===== src/rtl/reg_file_sb_pkg.sv =====
// Shared defaults for the tiny-core register file with bypass and busy scoreboard.
package reg_file_sb_pkg;
    localparam int DEF_DATA_W = 8;
    localparam int DEF_ADDR_W = 3;
    localparam int NREG       = 1 << DEF_ADDR_W;
endpackage


===== src/rtl/reg_file_sb_if.sv =====
// Decode/issue and writeback bundle of the register file; master drives requests, slave is the file.
interface reg_file_sb_if
    import reg_file_sb_pkg::*;
#(
    parameter int DATA_W = DEF_DATA_W,
    parameter int ADDR_W = DEF_ADDR_W
);
    logic              wr_en;
    logic [ADDR_W-1:0] wr_addr;
    logic [DATA_W-1:0] wr_data;
    logic [ADDR_W-1:0] rd1_addr;
    logic [ADDR_W-1:0] rd2_addr;
    logic [DATA_W-1:0] rd1_data;
    logic [DATA_W-1:0] rd2_data;
    logic              rd1_rdy;
    logic              rd2_rdy;
    logic              iss_valid;
    logic [ADDR_W-1:0] iss_addr;
    logic              iss_ok;
    logic              flush;
    logic [ADDR_W:0]   busy_cnt;

    modport master (
        output wr_en, wr_addr, wr_data, rd1_addr, rd2_addr, iss_valid, iss_addr, flush,
        input  rd1_data, rd2_data, rd1_rdy, rd2_rdy, iss_ok, busy_cnt
    );

    modport slave (
        input  wr_en, wr_addr, wr_data, rd1_addr, rd2_addr, iss_valid, iss_addr, flush,
        output rd1_data, rd2_data, rd1_rdy, rd2_rdy, iss_ok, busy_cnt
    );
endinterface


===== src/rtl/reg_file_sb_scoreboard.sv =====
// Per-register busy bits and their registered population count.
module reg_file_scoreboard
    import reg_file_sb_pkg::*;
#(
    parameter int ADDR_W = DEF_ADDR_W,
    parameter int NREG_P = 1 << ADDR_W
) (
    input  logic              clk,
    input  logic              rst,
    input  logic              flush,
    input  logic              set_en,
    input  logic [ADDR_W-1:0] set_addr,
    input  logic              clr_en,
    input  logic [ADDR_W-1:0] clr_addr,
    output logic [NREG_P-1:0] busy,
    output logic [ADDR_W:0]   busy_cnt
);
    logic [NREG_P-1:0] busy_r;
    logic [NREG_P-1:0] busy_nxt_s;
    logic [ADDR_W:0]   cnt_r;

    function automatic logic [ADDR_W:0] popcount(input logic [NREG_P-1:0] v);
        logic [ADDR_W:0] c;
        c = {(ADDR_W+1){1'b0}};
        for (int i = 0; i < NREG_P; i++) begin
            c = c + {{ADDR_W{1'b0}}, v[i]};
        end
        return c;
    endfunction

    // Next busy vector: flush beats a new producer, which beats a writeback clear.
    always_comb begin
        busy_nxt_s = busy_r;
        for (int i = 0; i < NREG_P; i++) begin
            if (flush) begin
                busy_nxt_s[i] = 1'b0;
            end else if (set_en && (set_addr == ADDR_W'(i))) begin
                busy_nxt_s[i] = 1'b1;
            end else if (clr_en && (clr_addr == ADDR_W'(i))) begin
                busy_nxt_s[i] = 1'b0;
            end else begin
                busy_nxt_s[i] = busy_r[i];
            end
        end
        busy_nxt_s[0] = 1'b0;
    end

    // Busy state and its count advance together so the count never lags the bits.
    always_ff @(posedge clk or posedge rst) begin
        if (rst) begin
            busy_r <= {NREG_P{1'b0}};
            cnt_r  <= {(ADDR_W+1){1'b0}};
        end else begin
            busy_r <= busy_nxt_s;
            cnt_r  <= popcount(busy_nxt_s);
        end
    end

    assign busy     = busy_r;
    assign busy_cnt = cnt_r;
endmodule


===== src/rtl/reg_file_sb.sv =====
// Register file with two async read ports, one write port, optional write-to-read bypass
// and a busy scoreboard telling issue logic when operands and destinations are free.
module reg_file_sb
    import reg_file_sb_pkg::*;
#(
    parameter int DATA_W = DEF_DATA_W,
    parameter int ADDR_W = DEF_ADDR_W,
    parameter int BYPASS = 1
) (
    input  logic         clk,
    input  logic         rst,
    reg_file_sb_if.slave bus
);
    localparam int NR = 1 << ADDR_W;
    localparam logic [ADDR_W-1:0] ZERO_ADDR = {ADDR_W{1'b0}};

    logic [DATA_W-1:0] regs_r [NR];
    logic [NR-1:0]     busy_s;
    logic              wr_act_s;
    logic              byp1_s;
    logic              byp2_s;
    logic              iss_ok_s;
    logic              set_en_s;
    logic [DATA_W-1:0] rd1_s;
    logic [DATA_W-1:0] rd2_s;

    assign wr_act_s = bus.wr_en && (bus.wr_addr != ZERO_ADDR);

    // Storage; r0 is never written so it stays at its reset value of zero.
    always_ff @(posedge clk or posedge rst) begin
        if (rst) begin
            for (int i = 0; i < NR; i++) begin
                regs_r[i] <= {DATA_W{1'b0}};
            end
        end else if (wr_act_s) begin
            regs_r[bus.wr_addr] <= bus.wr_data;
        end
    end

    // Read muxes with forwarding of the in-flight writeback value.
    always_comb begin
        byp1_s = (BYPASS != 32'sd0) && bus.wr_en && (bus.wr_addr == bus.rd1_addr);
        byp2_s = (BYPASS != 32'sd0) && bus.wr_en && (bus.wr_addr == bus.rd2_addr);
        if (bus.rd1_addr == ZERO_ADDR) begin
            rd1_s = {DATA_W{1'b0}};
        end else if (byp1_s) begin
            rd1_s = bus.wr_data;
        end else begin
            rd1_s = regs_r[bus.rd1_addr];
        end
        if (bus.rd2_addr == ZERO_ADDR) begin
            rd2_s = {DATA_W{1'b0}};
        end else if (byp2_s) begin
            rd2_s = bus.wr_data;
        end else begin
            rd2_s = regs_r[bus.rd2_addr];
        end
    end

    // A destination still owned by an earlier producer stalls issue (WAW).
    assign iss_ok_s = !bus.flush && ((bus.iss_addr == ZERO_ADDR) || !busy_s[bus.iss_addr]);
    assign set_en_s = bus.iss_valid && iss_ok_s && (bus.iss_addr != ZERO_ADDR);

    reg_file_scoreboard #(.ADDR_W(ADDR_W), .NREG_P(NR)) u_sb (
        .clk      (clk),
        .rst      (rst),
        .flush    (bus.flush),
        .set_en   (set_en_s),
        .set_addr (bus.iss_addr),
        .clr_en   (wr_act_s),
        .clr_addr (bus.wr_addr),
        .busy     (busy_s),
        .busy_cnt (bus.busy_cnt)
    );

    assign bus.rd1_data = rd1_s;
    assign bus.rd2_data = rd2_s;
    assign bus.rd1_rdy  = !busy_s[bus.rd1_addr] || byp1_s;
    assign bus.rd2_rdy  = !busy_s[bus.rd2_addr] || byp2_s;
    assign bus.iss_ok   = iss_ok_s;
endmodule

===== src/flat_wrapper.sv =====
// flat-port wrapper written by rule: the top's interface ports become plain ports
module reg_file_sb_flat import reg_file_sb_pkg::*;
#(
    parameter int DATA_W = DEF_DATA_W,
    parameter int ADDR_W = DEF_ADDR_W,
    parameter int BYPASS = 1
)
  (clk, rst, bus_wr_en, bus_wr_addr, bus_wr_data, bus_rd1_addr, bus_rd2_addr, bus_iss_valid, bus_iss_addr, bus_flush, bus_rd1_data, bus_rd2_data, bus_rd1_rdy, bus_rd2_rdy, bus_iss_ok, bus_busy_cnt);
  reg_file_sb_if #(.DATA_W(DATA_W), .ADDR_W(ADDR_W)) bus_i ();
  input  logic clk;
  input  logic rst;
  input wire logic [$bits(bus_i.wr_en)-1:0] bus_wr_en;
  input wire logic [$bits(bus_i.wr_addr)-1:0] bus_wr_addr;
  input wire logic [$bits(bus_i.wr_data)-1:0] bus_wr_data;
  input wire logic [$bits(bus_i.rd1_addr)-1:0] bus_rd1_addr;
  input wire logic [$bits(bus_i.rd2_addr)-1:0] bus_rd2_addr;
  input wire logic [$bits(bus_i.iss_valid)-1:0] bus_iss_valid;
  input wire logic [$bits(bus_i.iss_addr)-1:0] bus_iss_addr;
  input wire logic [$bits(bus_i.flush)-1:0] bus_flush;
  output wire logic [$bits(bus_i.rd1_data)-1:0] bus_rd1_data;
  output wire logic [$bits(bus_i.rd2_data)-1:0] bus_rd2_data;
  output wire logic [$bits(bus_i.rd1_rdy)-1:0] bus_rd1_rdy;
  output wire logic [$bits(bus_i.rd2_rdy)-1:0] bus_rd2_rdy;
  output wire logic [$bits(bus_i.iss_ok)-1:0] bus_iss_ok;
  output wire logic [$bits(bus_i.busy_cnt)-1:0] bus_busy_cnt;
  assign bus_i.wr_en = bus_wr_en;
  assign bus_i.wr_addr = bus_wr_addr;
  assign bus_i.wr_data = bus_wr_data;
  assign bus_i.rd1_addr = bus_rd1_addr;
  assign bus_i.rd2_addr = bus_rd2_addr;
  assign bus_i.iss_valid = bus_iss_valid;
  assign bus_i.iss_addr = bus_iss_addr;
  assign bus_i.flush = bus_flush;
  assign bus_rd1_data = bus_i.rd1_data;
  assign bus_rd2_data = bus_i.rd2_data;
  assign bus_rd1_rdy = bus_i.rd1_rdy;
  assign bus_rd2_rdy = bus_i.rd2_rdy;
  assign bus_iss_ok = bus_i.iss_ok;
  assign bus_busy_cnt = bus_i.busy_cnt;
  reg_file_sb #(.DATA_W(DATA_W), .ADDR_W(ADDR_W), .BYPASS(BYPASS)) u_core (.clk(clk), .rst(rst), .bus(bus_i));
endmodule

===== config.mk =====
export PLATFORM = ihp-sg13g2
export DESIGN_NAME = reg_file_sb_flat
export DESIGN_NICKNAME = d
export VERILOG_FILES = /design/src/rtl/reg_file_sb_pkg.sv /design/src/rtl/reg_file_sb_if.sv /design/src/rtl/reg_file_sb_scoreboard.sv /design/src/rtl/reg_file_sb.sv /design/src/flat_wrapper.sv
export SDC_FILE = /design/constraint.sdc
export NUM_CORES = 1
export LEC_CHECK = 0
export BUFFER_PORTS_ARGS = -buffer_cell sg13g2_buf_1
export CORE_UTILIZATION = 54
export DETAILED_ROUTE_END_ITERATION = 6
export PLACE_DENSITY = 0.76
export RECOVER_POWER = 50
export SLEW_MARGIN = 20
export SYNTH_ARGS = -nofsm -noshare
export SYNTH_HDL_FRONTEND = slang
export SYNTH_SLANG_ARGS = --single-unit

===== constraint.sdc =====
create_clock -name clk -period 3 [get_ports clk]
set_clock_uncertainty 0.2 [all_clocks]
set_input_delay 0.15 -clock clk [delete_from_list [all_inputs] [get_ports clk]]
set_output_delay 0.15 -clock clk [all_outputs]
set_load 0.005 [all_outputs]

==> impl_metrics.env, run 1 <==
export IMPL_diodes=0
export IMPL_clockBufferDepth=2
export IMPL_hold_depth=5
export IMPL_critical_path_class="in2reg"
export IMPL_slew_headroom=0.7267
export IMPL_clk_latency_ns=0.34
export IMPL_yosysSeqAreaShare=0.4123
export IMPL_p_per_area_mw_per_mm2=296.2
export IMPL_syn_num_nets=438
export IMPL_p_total_mw=2.577
export IMPL_cts_setup_buffers=0
export IMPL_worst_pin_slew_ns=0.6852
export IMPL_routed_via_density=6.861
export IMPL_fin_tns_setup_ns=0
export IMPL_hold_path_class="in2reg"
export IMPL_grt_pass1_wl_mm=24.50
export IMPL_yosys_cell_types_count=37
export IMPL_grt_max_degree=17
export IMPL_finalSetupViolCount=0
export IMPL_violations="fanout limit"
export IMPL_route_detailed_drc=0
export IMPL_rr_startpoint="u_core.u_sb.busy[4]"
export IMPL_max_cap_violations=0
export IMPL_peakVddDrop_mv=7.696
export IMPL_rows=31
export IMPL_core_sq_mm=0.01406
export IMPL_period_needed_ns=2.082
export IMPL_die_area_sq_mm=0.02418
export IMPL_area_growth_pct=10.94
export IMPL_min_delay_start="bus_iss_addr[0]"
export IMPL_numCtsBuffers=17
export IMPL_critPathMaxFanout=6
export IMPL_reg2reg_setup_slack_ns=1.20
export IMPL_wl_mm=15.64
export IMPL_switching_power_uw=514.9
export IMPL_place_ws_ns=0.9459
export IMPL_grt_total_usage=0.09054
export IMPL_htree_levels=4
export IMPL_clkPwrFrac=0.263
export IMPL_cts_resized=0
export IMPL_drive_gt1_frac=0.04980
export IMPL_syn_area_sq_mm=0.007842
export IMPL_cts_root_buffer="buf_4"
export IMPL_final_antenna_net_count=0
export IMPL_hold_end="u_core.u_sb.busy[5]"
export IMPL_gp_congestion=0.4637
export IMPL_status="finished, violations left"
export IMPL_layout_nets=515
export IMPL_drt_iter0_markers=247
export IMPL_die_y_um=155.5
export IMPL_io_buffers=46
export IMPL_drtPass1Iterations=4
export IMPL_grt_pass1_vias=3487
export IMPL_combPwrFrac=0.162
export IMPL_yosys_top_cells_area="dfrbpq_1, mux2_1, mux4_1"
export IMPL_postSynthCellCount=413
export IMPL_slew_viol_final=0
export IMPL_initial_core_util=0.5577
export IMPL_clkTransAtPathRegs_ns=0.03
export IMPL_num_vias=3444
export IMPL_crit_path_end_kind="register"
export IMPL_fin_ws_ns=0.9177
export IMPL_regToRegEndpoint="u_core.u_sb.busy_cnt[1]"
export IMPL_die_w_um=155.5
export IMPL_rsz0062_at_grt="no"
export IMPL_cts_tree="done"
export IMPL_synth_top_cell_area_share=0.4123
export IMPL_antenna_found_initial=0
export IMPL_hold_buffers=11
export IMPL_drv_fanout=1
export IMPL_synth_area_leader_cell="dfrbpq_1"
export IMPL_required_ns=3.01
export IMPL_pin_count=48
export IMPL_hold_worst_slack_ns=0.03352
export IMPL_cts_sinks=66
export IMPL_sequentialPowerShare=0.575
export IMPL_p_int_mw=2.062
export IMPL_wl_per_cell_um=31.15
export IMPL_cp_arrival_ns=2.09
export IMPL_max_freq_mhz=480.2
export IMPL_leakage_nw=393.6
export IMPL_startpoint_type="primary input"
export IMPL_hold_viol=0
export IMPL_reg2reg_depth=7
export IMPL_period_share=0.6941
export IMPL_swShare=0.1998
export IMPL_hpwl_mm=11.61
export IMPL_tap_cells=0
export IMPL_yosysWarningCount=1
export IMPL_grt_overflow=0
export IMPL_ys_seq_elements=66
export IMPL_postSynthAreaPerCell_sq_um=18.99
## placed cells by master, fill, tap and decap left out, drive strengths merged
master,instances
buf,110
mux2,85
dfrbpq,66
nor2,32
nand2,22
inv,21
nor2b,19
a22oi,19
mux4,19
o21ai,18
a21oi,18
xnor2,12
nor3,12
dlygate4sd3,11
or2,6
nand2b,5
a221oi,5
nor4,4
nand4,3
a21o,3
or3,3
or4,2
and2,2
nand3,2
and3,1
nand3b,1
tielo,1
## routing by layer
| layer | vias up | wire [um] | GRT usage |
|---|---|---|---|
| Metal5 | - | 17 | 0 |
| Metal4 | 2 | 658 | 0 |
| Metal3 | 98 | 6473 | 0.1305 |
| Metal2 | 1625 | 8488 | 0.2450 |
| Metal1 | 1719 | - | - |
## worst max-delay path: stages
cell and delay (ns):
dlygate4sd3_1 0.36, buf_1 0.11, nand3b_1 0.24, or4_1 0.24, a221oi_1 0.22, or3_2 0.19
a21oi_2 0.07, mux2_1 0.14, a221oi_1 0.23, xnor2_1 0.14
## cell families after synthesis
family,after synthesis,share of synthesized area
compound gates,63,0.08344
mux,104,0.2890
other cells,1,0.0009256
xor+xnor,12,0.02221
buf+inv,53,0.06363
flops,66,0.4123
simple gates,114,0.1284
## layout make-up
class                   count  area (sq um)
clock inverters            14         76.20
inverters                   7         38.10
clock buffers              17         391.9
fillers                   691          5362
multi-input cells         293          4099
tie cells                   1         7.258
flip-flops and latches     66          3233
repair buffers            104         854.6
## synthesized netlist by cell type
library cell,n
nand4_1,3
inv_1,7
mux4_1,19
a21o_1,3
mux2_1,85
buf_4,6
nand3b_1,1
nor2b_1,18
nor2b_2,1
buf_2,7
or3_2,1
or4_1,2
dfrbpq_1,66
xnor2_1,12
a221oi_1,5
buf_8,2
tielo,1
and3_1,1
or2_2,1
nor4_1,3
nand2b_1,5
nor2_1,31
and2_1,2
or2_1,5
nand3_1,2
buf_16,1
a21oi_2,2
nor4_2,1
a21oi_1,16
a22oi_1,19
nor2_2,1
nand2_1,20
nand2_2,2
nor3_1,12
or3_1,2
o21ai_1,18
buf_1,30
## registers in the layout (all words and copies together) (netlist names)
signal	cells
u_core.u_sb.busy_cnt	3
u_core.regs_r	56
u_core.u_sb.busy	7
## how the worst max path moves through the flow
| stage | cells past startpoint | from | slack [ns] | endpoint |
|---|---|---|---|---|
| 6_report | 10 | bus_flush | 0.92 | u_core.u_sb.busy_cnt[1] |
| 5_1_grt | 10 | bus_flush | 0.81 | u_core.u_sb.busy_cnt[0] |
| 4_1_cts | 10 | bus_flush | 0.95 | u_core.u_sb.busy_cnt[1] |
| 3_5_place_dp | 9 | bus_iss_addr[2] | 0.95 | u_core.u_sb.busy_cnt[1] |
| 3_3_place_gp | 9 | bus_iss_addr[2] | 0.99 | u_core.u_sb.busy_cnt[1] |
| 2_1_floorplan | 1 | rst | 1.29 | u_core.regs_r[0] |
## metrics by stage
stage,instances,cell area [sq um],utilization
2_1_floorplan,413,7842,-
3_3_place_gp,460,8058,0.5730
3_5_place_dp,460,8058,0.5730
4_1_cts,502,8705,0.6191
5_1_grt,502,8700,0.6187
6_report,502,8700,0.6187
## power by group through the flow
stage	Clock, mW	Sequential (mW)	Combinational, mW
detailed placement	0	1.49	0.407
finish	0.678	1.48	0.417
CTS	0.682	1.48	0.418
global placement	0	1.49	0.398
floorplan	0	1.46	0.327
global route	0.726	1.50	0.456
(Power assumes the default switching activity.)
==> run 2: changes to the inputs <==
==> constraint.sdc (replaced) <==
create_clock -name clk -period 2.06 [get_ports clk]
set_clock_uncertainty 0.2 [all_clocks]
set_input_delay 0.103 -clock clk [delete_from_list [all_inputs] [get_ports clk]]
set_output_delay 0.103 -clock clk [all_outputs]
set_load 0.005 [all_outputs]
==> run 2 against run 1 <==
  * The flow still finishes with violations (fanout limit)
  * Clock power is 47% higher
  * Setup slack worse by 0.85 ns
  * Critical path type unchanged
  * Largest cell class unchanged
  * Utilization is 0.99 points higher
==> impl_metrics.env, run 2 (synthesis gave the netlist of run 1 again) <==
export IMPL_area_growth_pct=12.73
export IMPL_peakVddDrop_mv=9.753
export IMPL_wl_metal3_mm=6.803
export IMPL_die_area_sq_mm=0.02418
export IMPL_required_ns=2.07
export IMPL_routed_via_density=7.077
export IMPL_period_needed_ns=1.991
export IMPL_cts_root_buffer="buf_4"
export IMPL_critical_path_max_stage_delay_ns=0.36
export IMPL_critPathMaxFanout=6
export IMPL_drv_fanout=1
export IMPL_critical_path_cell_chain="dlygate4sd3_1 > buf_1 > nand3b_1 > or3_1 > a221oi_1 > o21ai_1 > buf_1 > and2_1 > a221oi_1 > o21ai_1 > xnor2_1"
export IMPL_drtPass1Iterations=5
export IMPL_core_sq_mm=0.01406
export IMPL_wl_per_cell_um=31.94
export IMPL_antenna_found_initial=0
export IMPL_slew_headroom=0.8303
export IMPL_final_antenna_net_count=0
export IMPL_wl_metal2_mm=8.520
export IMPL_place_ws_ns=0.1637
export IMPL_grt_pass1_vias=3718
export IMPL_die_w_um=155.5
export IMPL_numCtsBuffers=17
export IMPL_largest_reg_flops=56
export IMPL_route_detailed_drc=0
export IMPL_pin_count=48
export IMPL_wl_metal4_mm=1.161
export IMPL_drive_gt1_frac=0.05803
export IMPL_hpwl_mm=11.85
export IMPL_diodes=0
export IMPL_hold_depth=5
export IMPL_final_cell_mix="buf_1, mux2_1, dfrbpq_1"
export IMPL_hold_viol=0
export IMPL_clockBufferDepth=2
export IMPL_regMostFlops="u_core.regs_r"
export IMPL_startpoint_type="primary input"
export IMPL_leakage_nw=388.0
export IMPL_tap_cells=0
export IMPL_p_total_mw=3.781
export IMPL_drt_iter0_markers=330
export IMPL_die_y_um=155.5
export IMPL_finalSetupViolCount=0
export IMPL_rows=31
export IMPL_clk_latency_ns=0.33
export IMPL_layout_nets=530
export IMPL_grt_overflow=0
export IMPL_violations="fanout limit"
export IMPL_critical_path_class="in2reg"
export IMPL_p_per_area_mw_per_mm2=427.7
export IMPL_period_share=0.9663
export IMPL_hold_path_class="in2reg"
export IMPL_grt_total_usage=0.09563
export IMPL_initial_core_util=0.5577
export IMPL_crit_path_end_kind="register"
export IMPL_htree_levels=4
export IMPL_num_vias=3659
export IMPL_crit_slowest_cell="dlygate4sd3_1"
export IMPL_cp_arrival_ns=2.00
export IMPL_wl_mm=16.51
export IMPL_reg2reg_depth=8
export IMPL_grt_pass1_wl_mm=25.96
export IMPL_worst_pin_slew_ns=0.4256
export IMPL_status="finished, violations left"
export IMPL_hold_end="u_core.u_sb.busy[3]"
export IMPL_grt_max_degree=17
export IMPL_fin_ws_ns=0.06933
export IMPL_io_buffers=46
export IMPL_cts_sinks=66
export IMPL_top_layer="Metal5"
export IMPL_max_cap_violations=0
export IMPL_fin_tns_setup_ns=0
export IMPL_final_common_cell="buf_1"
export IMPL_regToRegEndpoint="u_core.u_sb.busy_cnt[1]"
export IMPL_rr_startpoint="u_core.u_sb.busy[1]"
export IMPL_max_freq_mhz=502.3
export IMPL_cts_tree="done"
export IMPL_reg2reg_setup_slack_ns=0.29
export IMPL_min_delay_start="bus_iss_valid"
export IMPL_slew_viol_final=0
export IMPL_gp_congestion=0.4698
export IMPL_clkTransAtPathRegs_ns=0.03
==> run 2: changes by cell type in the layout (fill, tap and decap cells not counted) <==
| cell | delta |
|---|---|
| a21o_2 | +1 |
| buf_2 | +3 |
| buf_1 | +10 |
| nand2b_2 | +1 |
| dlygate4sd3_1 | +2 |
| a21o_1 | -1 |
| nand2b_1 | -1 |
==> run 2: timing repair <==
| action | 4_1_cts | 5_1_grt |
|---|---|---|
| setup buffers | 0 | 2 |
| gates resized for setup | 0 | 3 |
| endpoints found under the hold margin | 62 | 0 |
| setup endpoints to repair | 0 | 3 |
| hold buffers | 13 | 0 |
==> run 2: power breakdown <==
group	total [mW]	internal (mW)	switching, mW
clock network	1.00	0.605	0.398
registers	2.16	2.03	0.125
logic	0.620	0.370	0.250
total	3.78	3.01	0.773
==> run 2: final cells by class <==
class	count	area, sq um
Sequential cell	66	3233
Timing Repair Buffer	119	987.0
Fill cell	675	5222
Tie cell	1	7.258
Inverter	7	38.10
Clock buffer	17	391.9
Clock inverter	14	76.20
Multi-Input combinational cell	293	4106
==> run 2: per-stage QoR <==
stage | hold WS (ns) | area [sq um] | instances | utilization
2_1_floorplan | 0.05810 | 7842 | 413 | -
3_3_place_gp | 0.1085 | 8138 | 471 | 0.5787
3_5_place_dp | 0.1150 | 8138 | 471 | 0.5787
4_1_cts | 0.01251 | 8818 | 515 | 0.6271
5_1_grt | 0.05482 | 8840 | 517 | 0.6286
6_report | 0.02968 | 8840 | 517 | 0.6286
==> run 2: routing by layer <==
layer / global-route usage / up-vias
Metal5: 0 / -
Metal4: 0.004730 / 4
Metal3: 0.1409 / 194
Metal2: 0.2501 / 1703
Metal1: - / 1758
==> run 2: worst max-delay path by stage <==
stage / startpoint / to / slack, ns / cells after the start
floorplan: rst / u_core.regs_r[0] / 0.39 / 1
global placement: bus_iss_addr[2] / u_core.u_sb.busy_cnt[1] / 0.23 / 9
detailed placement: bus_iss_addr[2] / u_core.u_sb.busy_cnt[1] / 0.16 / 10
CTS: bus_flush / u_core.u_sb.busy_cnt[1] / 0.08 / 11
global route: bus_iss_addr[2] / u_core.u_sb.busy_cnt[1] / -0.02 / 11
finish: bus_iss_addr[2] / u_core.u_sb.busy_cnt[0] / 0.07 / 11
==> run 2: worst max-delay path, delay by kind of cell <==
kind / cells / cell delay (ns)
xor gates and xnor gates: 1 / 0.13
buffers and inverters: 3 / 0.62
AOI/OAI and AO/OA: 4 / 0.66
and+or+nand+nor: 3 / 0.49
==> run 3: changes to the inputs <==
--- a/config.mk
+++ b/config.mk
@@ -6,9 +6,11 @@
 export NUM_CORES = 1
 export LEC_CHECK = 0
 export BUFFER_PORTS_ARGS = -buffer_cell sg13g2_buf_1
-export CORE_UTILIZATION = 54
+export CELL_PAD_IN_SITES_DETAIL_PLACEMENT = 1
+export CELL_PAD_IN_SITES_GLOBAL_PLACEMENT = 1
+export CORE_UTILIZATION = 49
 export DETAILED_ROUTE_END_ITERATION = 6
-export PLACE_DENSITY = 0.76
+export PLACE_DENSITY_LB_ADDON = 0.1
 export RECOVER_POWER = 50
 export SLEW_MARGIN = 20
 export SYNTH_ARGS = -nofsm -noshare
==> run 3 against run 2 <==
  * The run still ends with fanout limit unresolved
  * Flip-flop and latch count did not move
  * Critical path depth fell by 2
  * Combinational power barely moved
  * Largest power group unchanged
==> impl_metrics.env, run 3 (synthesis gave the netlist of run 1 again) <==
export IMPL_crit_path_end_kind="register"
export IMPL_clkTransAtPathRegs_ns=0.03
export IMPL_multi_input_area_sq_mm=0.004099
export IMPL_clockBufferDepth=2
export IMPL_cp_arrival_ns=1.95
export IMPL_rsz0062_at_grt="no"
export IMPL_wl_metal3_mm=7.193
export IMPL_largest_reg_flops=56
export IMPL_clk_latency_ns=0.34
export IMPL_regMostFlops="u_core.regs_r"
export IMPL_drv_fanout=1
export IMPL_top_layer="Metal4"
export IMPL_fin_util=0.5599
export IMPL_leakage_nw=442.2
export IMPL_p_total_mw=3.780
export IMPL_hpwl_mm=13.13
export IMPL_area_growth_pct=12.42
export IMPL_grt_pass1_wl_mm=27.48
export IMPL_hold_viol=0
export IMPL_max_cap_violations=0
export IMPL_io_buffers=46
export IMPL_numCtsBuffers=17
export IMPL_core_sq_mm=0.01575
export IMPL_wl_metal4_um=570
export IMPL_grt_pass1_vias=3699
export IMPL_rows=33
export IMPL_pin_count=48
export IMPL_cts_resized=0
export IMPL_final_antenna_net_count=0
export IMPL_htree_levels=4
export IMPL_final_common_cell="buf_1"
export IMPL_routed_via_density=6.743
export IMPL_num_vias=3459
export IMPL_p_per_area_mw_per_mm2=428.8
export IMPL_drive_gt1_frac=0.05263
export IMPL_period_needed_ns=1.932
export IMPL_gp_congestion=0.4783
export IMPL_register_area_sq_mm=0.003233
export IMPL_num_fill_cells=1001
export IMPL_period_share=0.9377
export IMPL_wl_per_cell_um=33.99
export IMPL_tap_cells=0
export IMPL_peakVddDrop_mv=11.35
export IMPL_die_y_um=161.5
export IMPL_grt_overflow=0
export IMPL_initial_core_util=0.4980
export IMPL_cts_root_buffer="buf_4"
export IMPL_slew_headroom=0.8444
export IMPL_finalSetupViolCount=0
export IMPL_drt_iter0_markers=241
export IMPL_hold_path_class="in2reg"
export IMPL_status="finished, violations left"
export IMPL_wl_metal2_mm=9.672
export IMPL_violations="fanout limit"
export IMPL_antenna_found_initial=0
export IMPL_place_ws_ns=0.1137
export IMPL_layout_nets=526
export IMPL_grt_max_degree=17
export IMPL_startpoint_type="primary input"
export IMPL_fin_ws_ns=0.1284
export IMPL_fin_tns_setup_ns=0
export IMPL_final_cell_mix="buf_1, mux2_1, dfrbpq_1"
export IMPL_route_detailed_drc=0
export IMPL_required_ns=2.08
export IMPL_diodes=0
export IMPL_grt_total_usage=0.09515
export IMPL_die_area_sq_mm=0.02608
export IMPL_critical_path_class="in2reg"
export IMPL_worst_pin_slew_ns=0.3901
export IMPL_drtPass1Iterations=5
export IMPL_wl_mm=17.44
export IMPL_max_freq_mhz=517.7
export IMPL_critPathMaxFanout=6
export IMPL_slew_viol_final=0
export IMPL_die_w_um=161.5
export IMPL_cts_sinks=66
export IMPL_cts_tree="done"
## run 3: cell count changes in the layout (fill, tap and decap cells not counted)
cell / before / now
a21o_1: 2 / 3
buf_2: 3 / 1
buf_1: 103 / 99
nand2b_2: 1 / 0
a21o_2: 1 / 0
nand2b_1: 4 / 5
buf_4: 1 / 2
dlygate4sd3_1: 13 / 14
## run 3: per-stage QoR
stage | hold WS, ns | std cells | cell area, sq um
after floorplan | 0.05810 | 413 | 7842
final | 0.03286 | 513 | 8816
after detailed placement | 0.1239 | 466 | 8114
after global routing | 0.04730 | 513 | 8816
after CTS | 0.01291 | 511 | 8811
after global placement | 0.1209 | 466 | 8114
## run 3: worst paths after layout
check                           slack [ns]                      end           startpoint  depth (start not counted)
worst min register to register        0.13         u_core.regs_r[7]     u_core.regs_r[7]                          1
worst max register to register        0.32  u_core.u_sb.busy_cnt[1]  u_core.u_sb.busy[4]                          7
worst max-delay path                  0.13      u_core.u_sb.busy[5]      bus_iss_addr[2]                          9
worst min-delay path                  0.03      u_core.u_sb.busy[1]      bus_iss_addr[0]                          4
min in group asynchronous             0.35        u_core.regs_r[28]                  rst                          3
max in group asynchronous             0.80        u_core.regs_r[23]                  rst                          5
## run 3: repair_timing
item	4_1_cts	5_1_grt
setup buffers	0	2
setup endpoints to repair	0	2
hold buffers	14	0
hold endpoints to repair	65	0
## run 3: critical path: stages
cell	delay (ns)
dlygate4sd3_1	0.34
buf_1	0.14
nand3b_1	0.18
buf_1	0.12
dlygate4sd3_1	0.38
nor3_1	0.11
a21oi_1	0.06
nor2_2	0.11
dlygate4sd3_1	0.40
## run 3: report_power, final
part / internal, mW / total [mW] / switching [mW]
combinational: 0.369 / 0.621 / 0.252
sequential: 2.03 / 2.16 / 0.127
clock: 0.606 / 1.00 / 0.394
total: 3.01 / 3.78 / 0.773
## run 3: area by class of cell
type                       count  share of cell area
multi-input combinational    293              0.4649
sequential                    66              0.3667
timing repair buffer         115              0.1101
clock buffer                  17             0.04445
clock inverter                14            0.008644
inverter                       7            0.004322
tie                            1           0.0008232
## run 3: layer usage
metal | up-vias | track usage
Metal2 | 1640 | 0.2567
Metal5 | - | 0
Metal1 | 1740 | -
Metal4 | 0 | 0.0003473
Metal3 | 79 | 0.1376
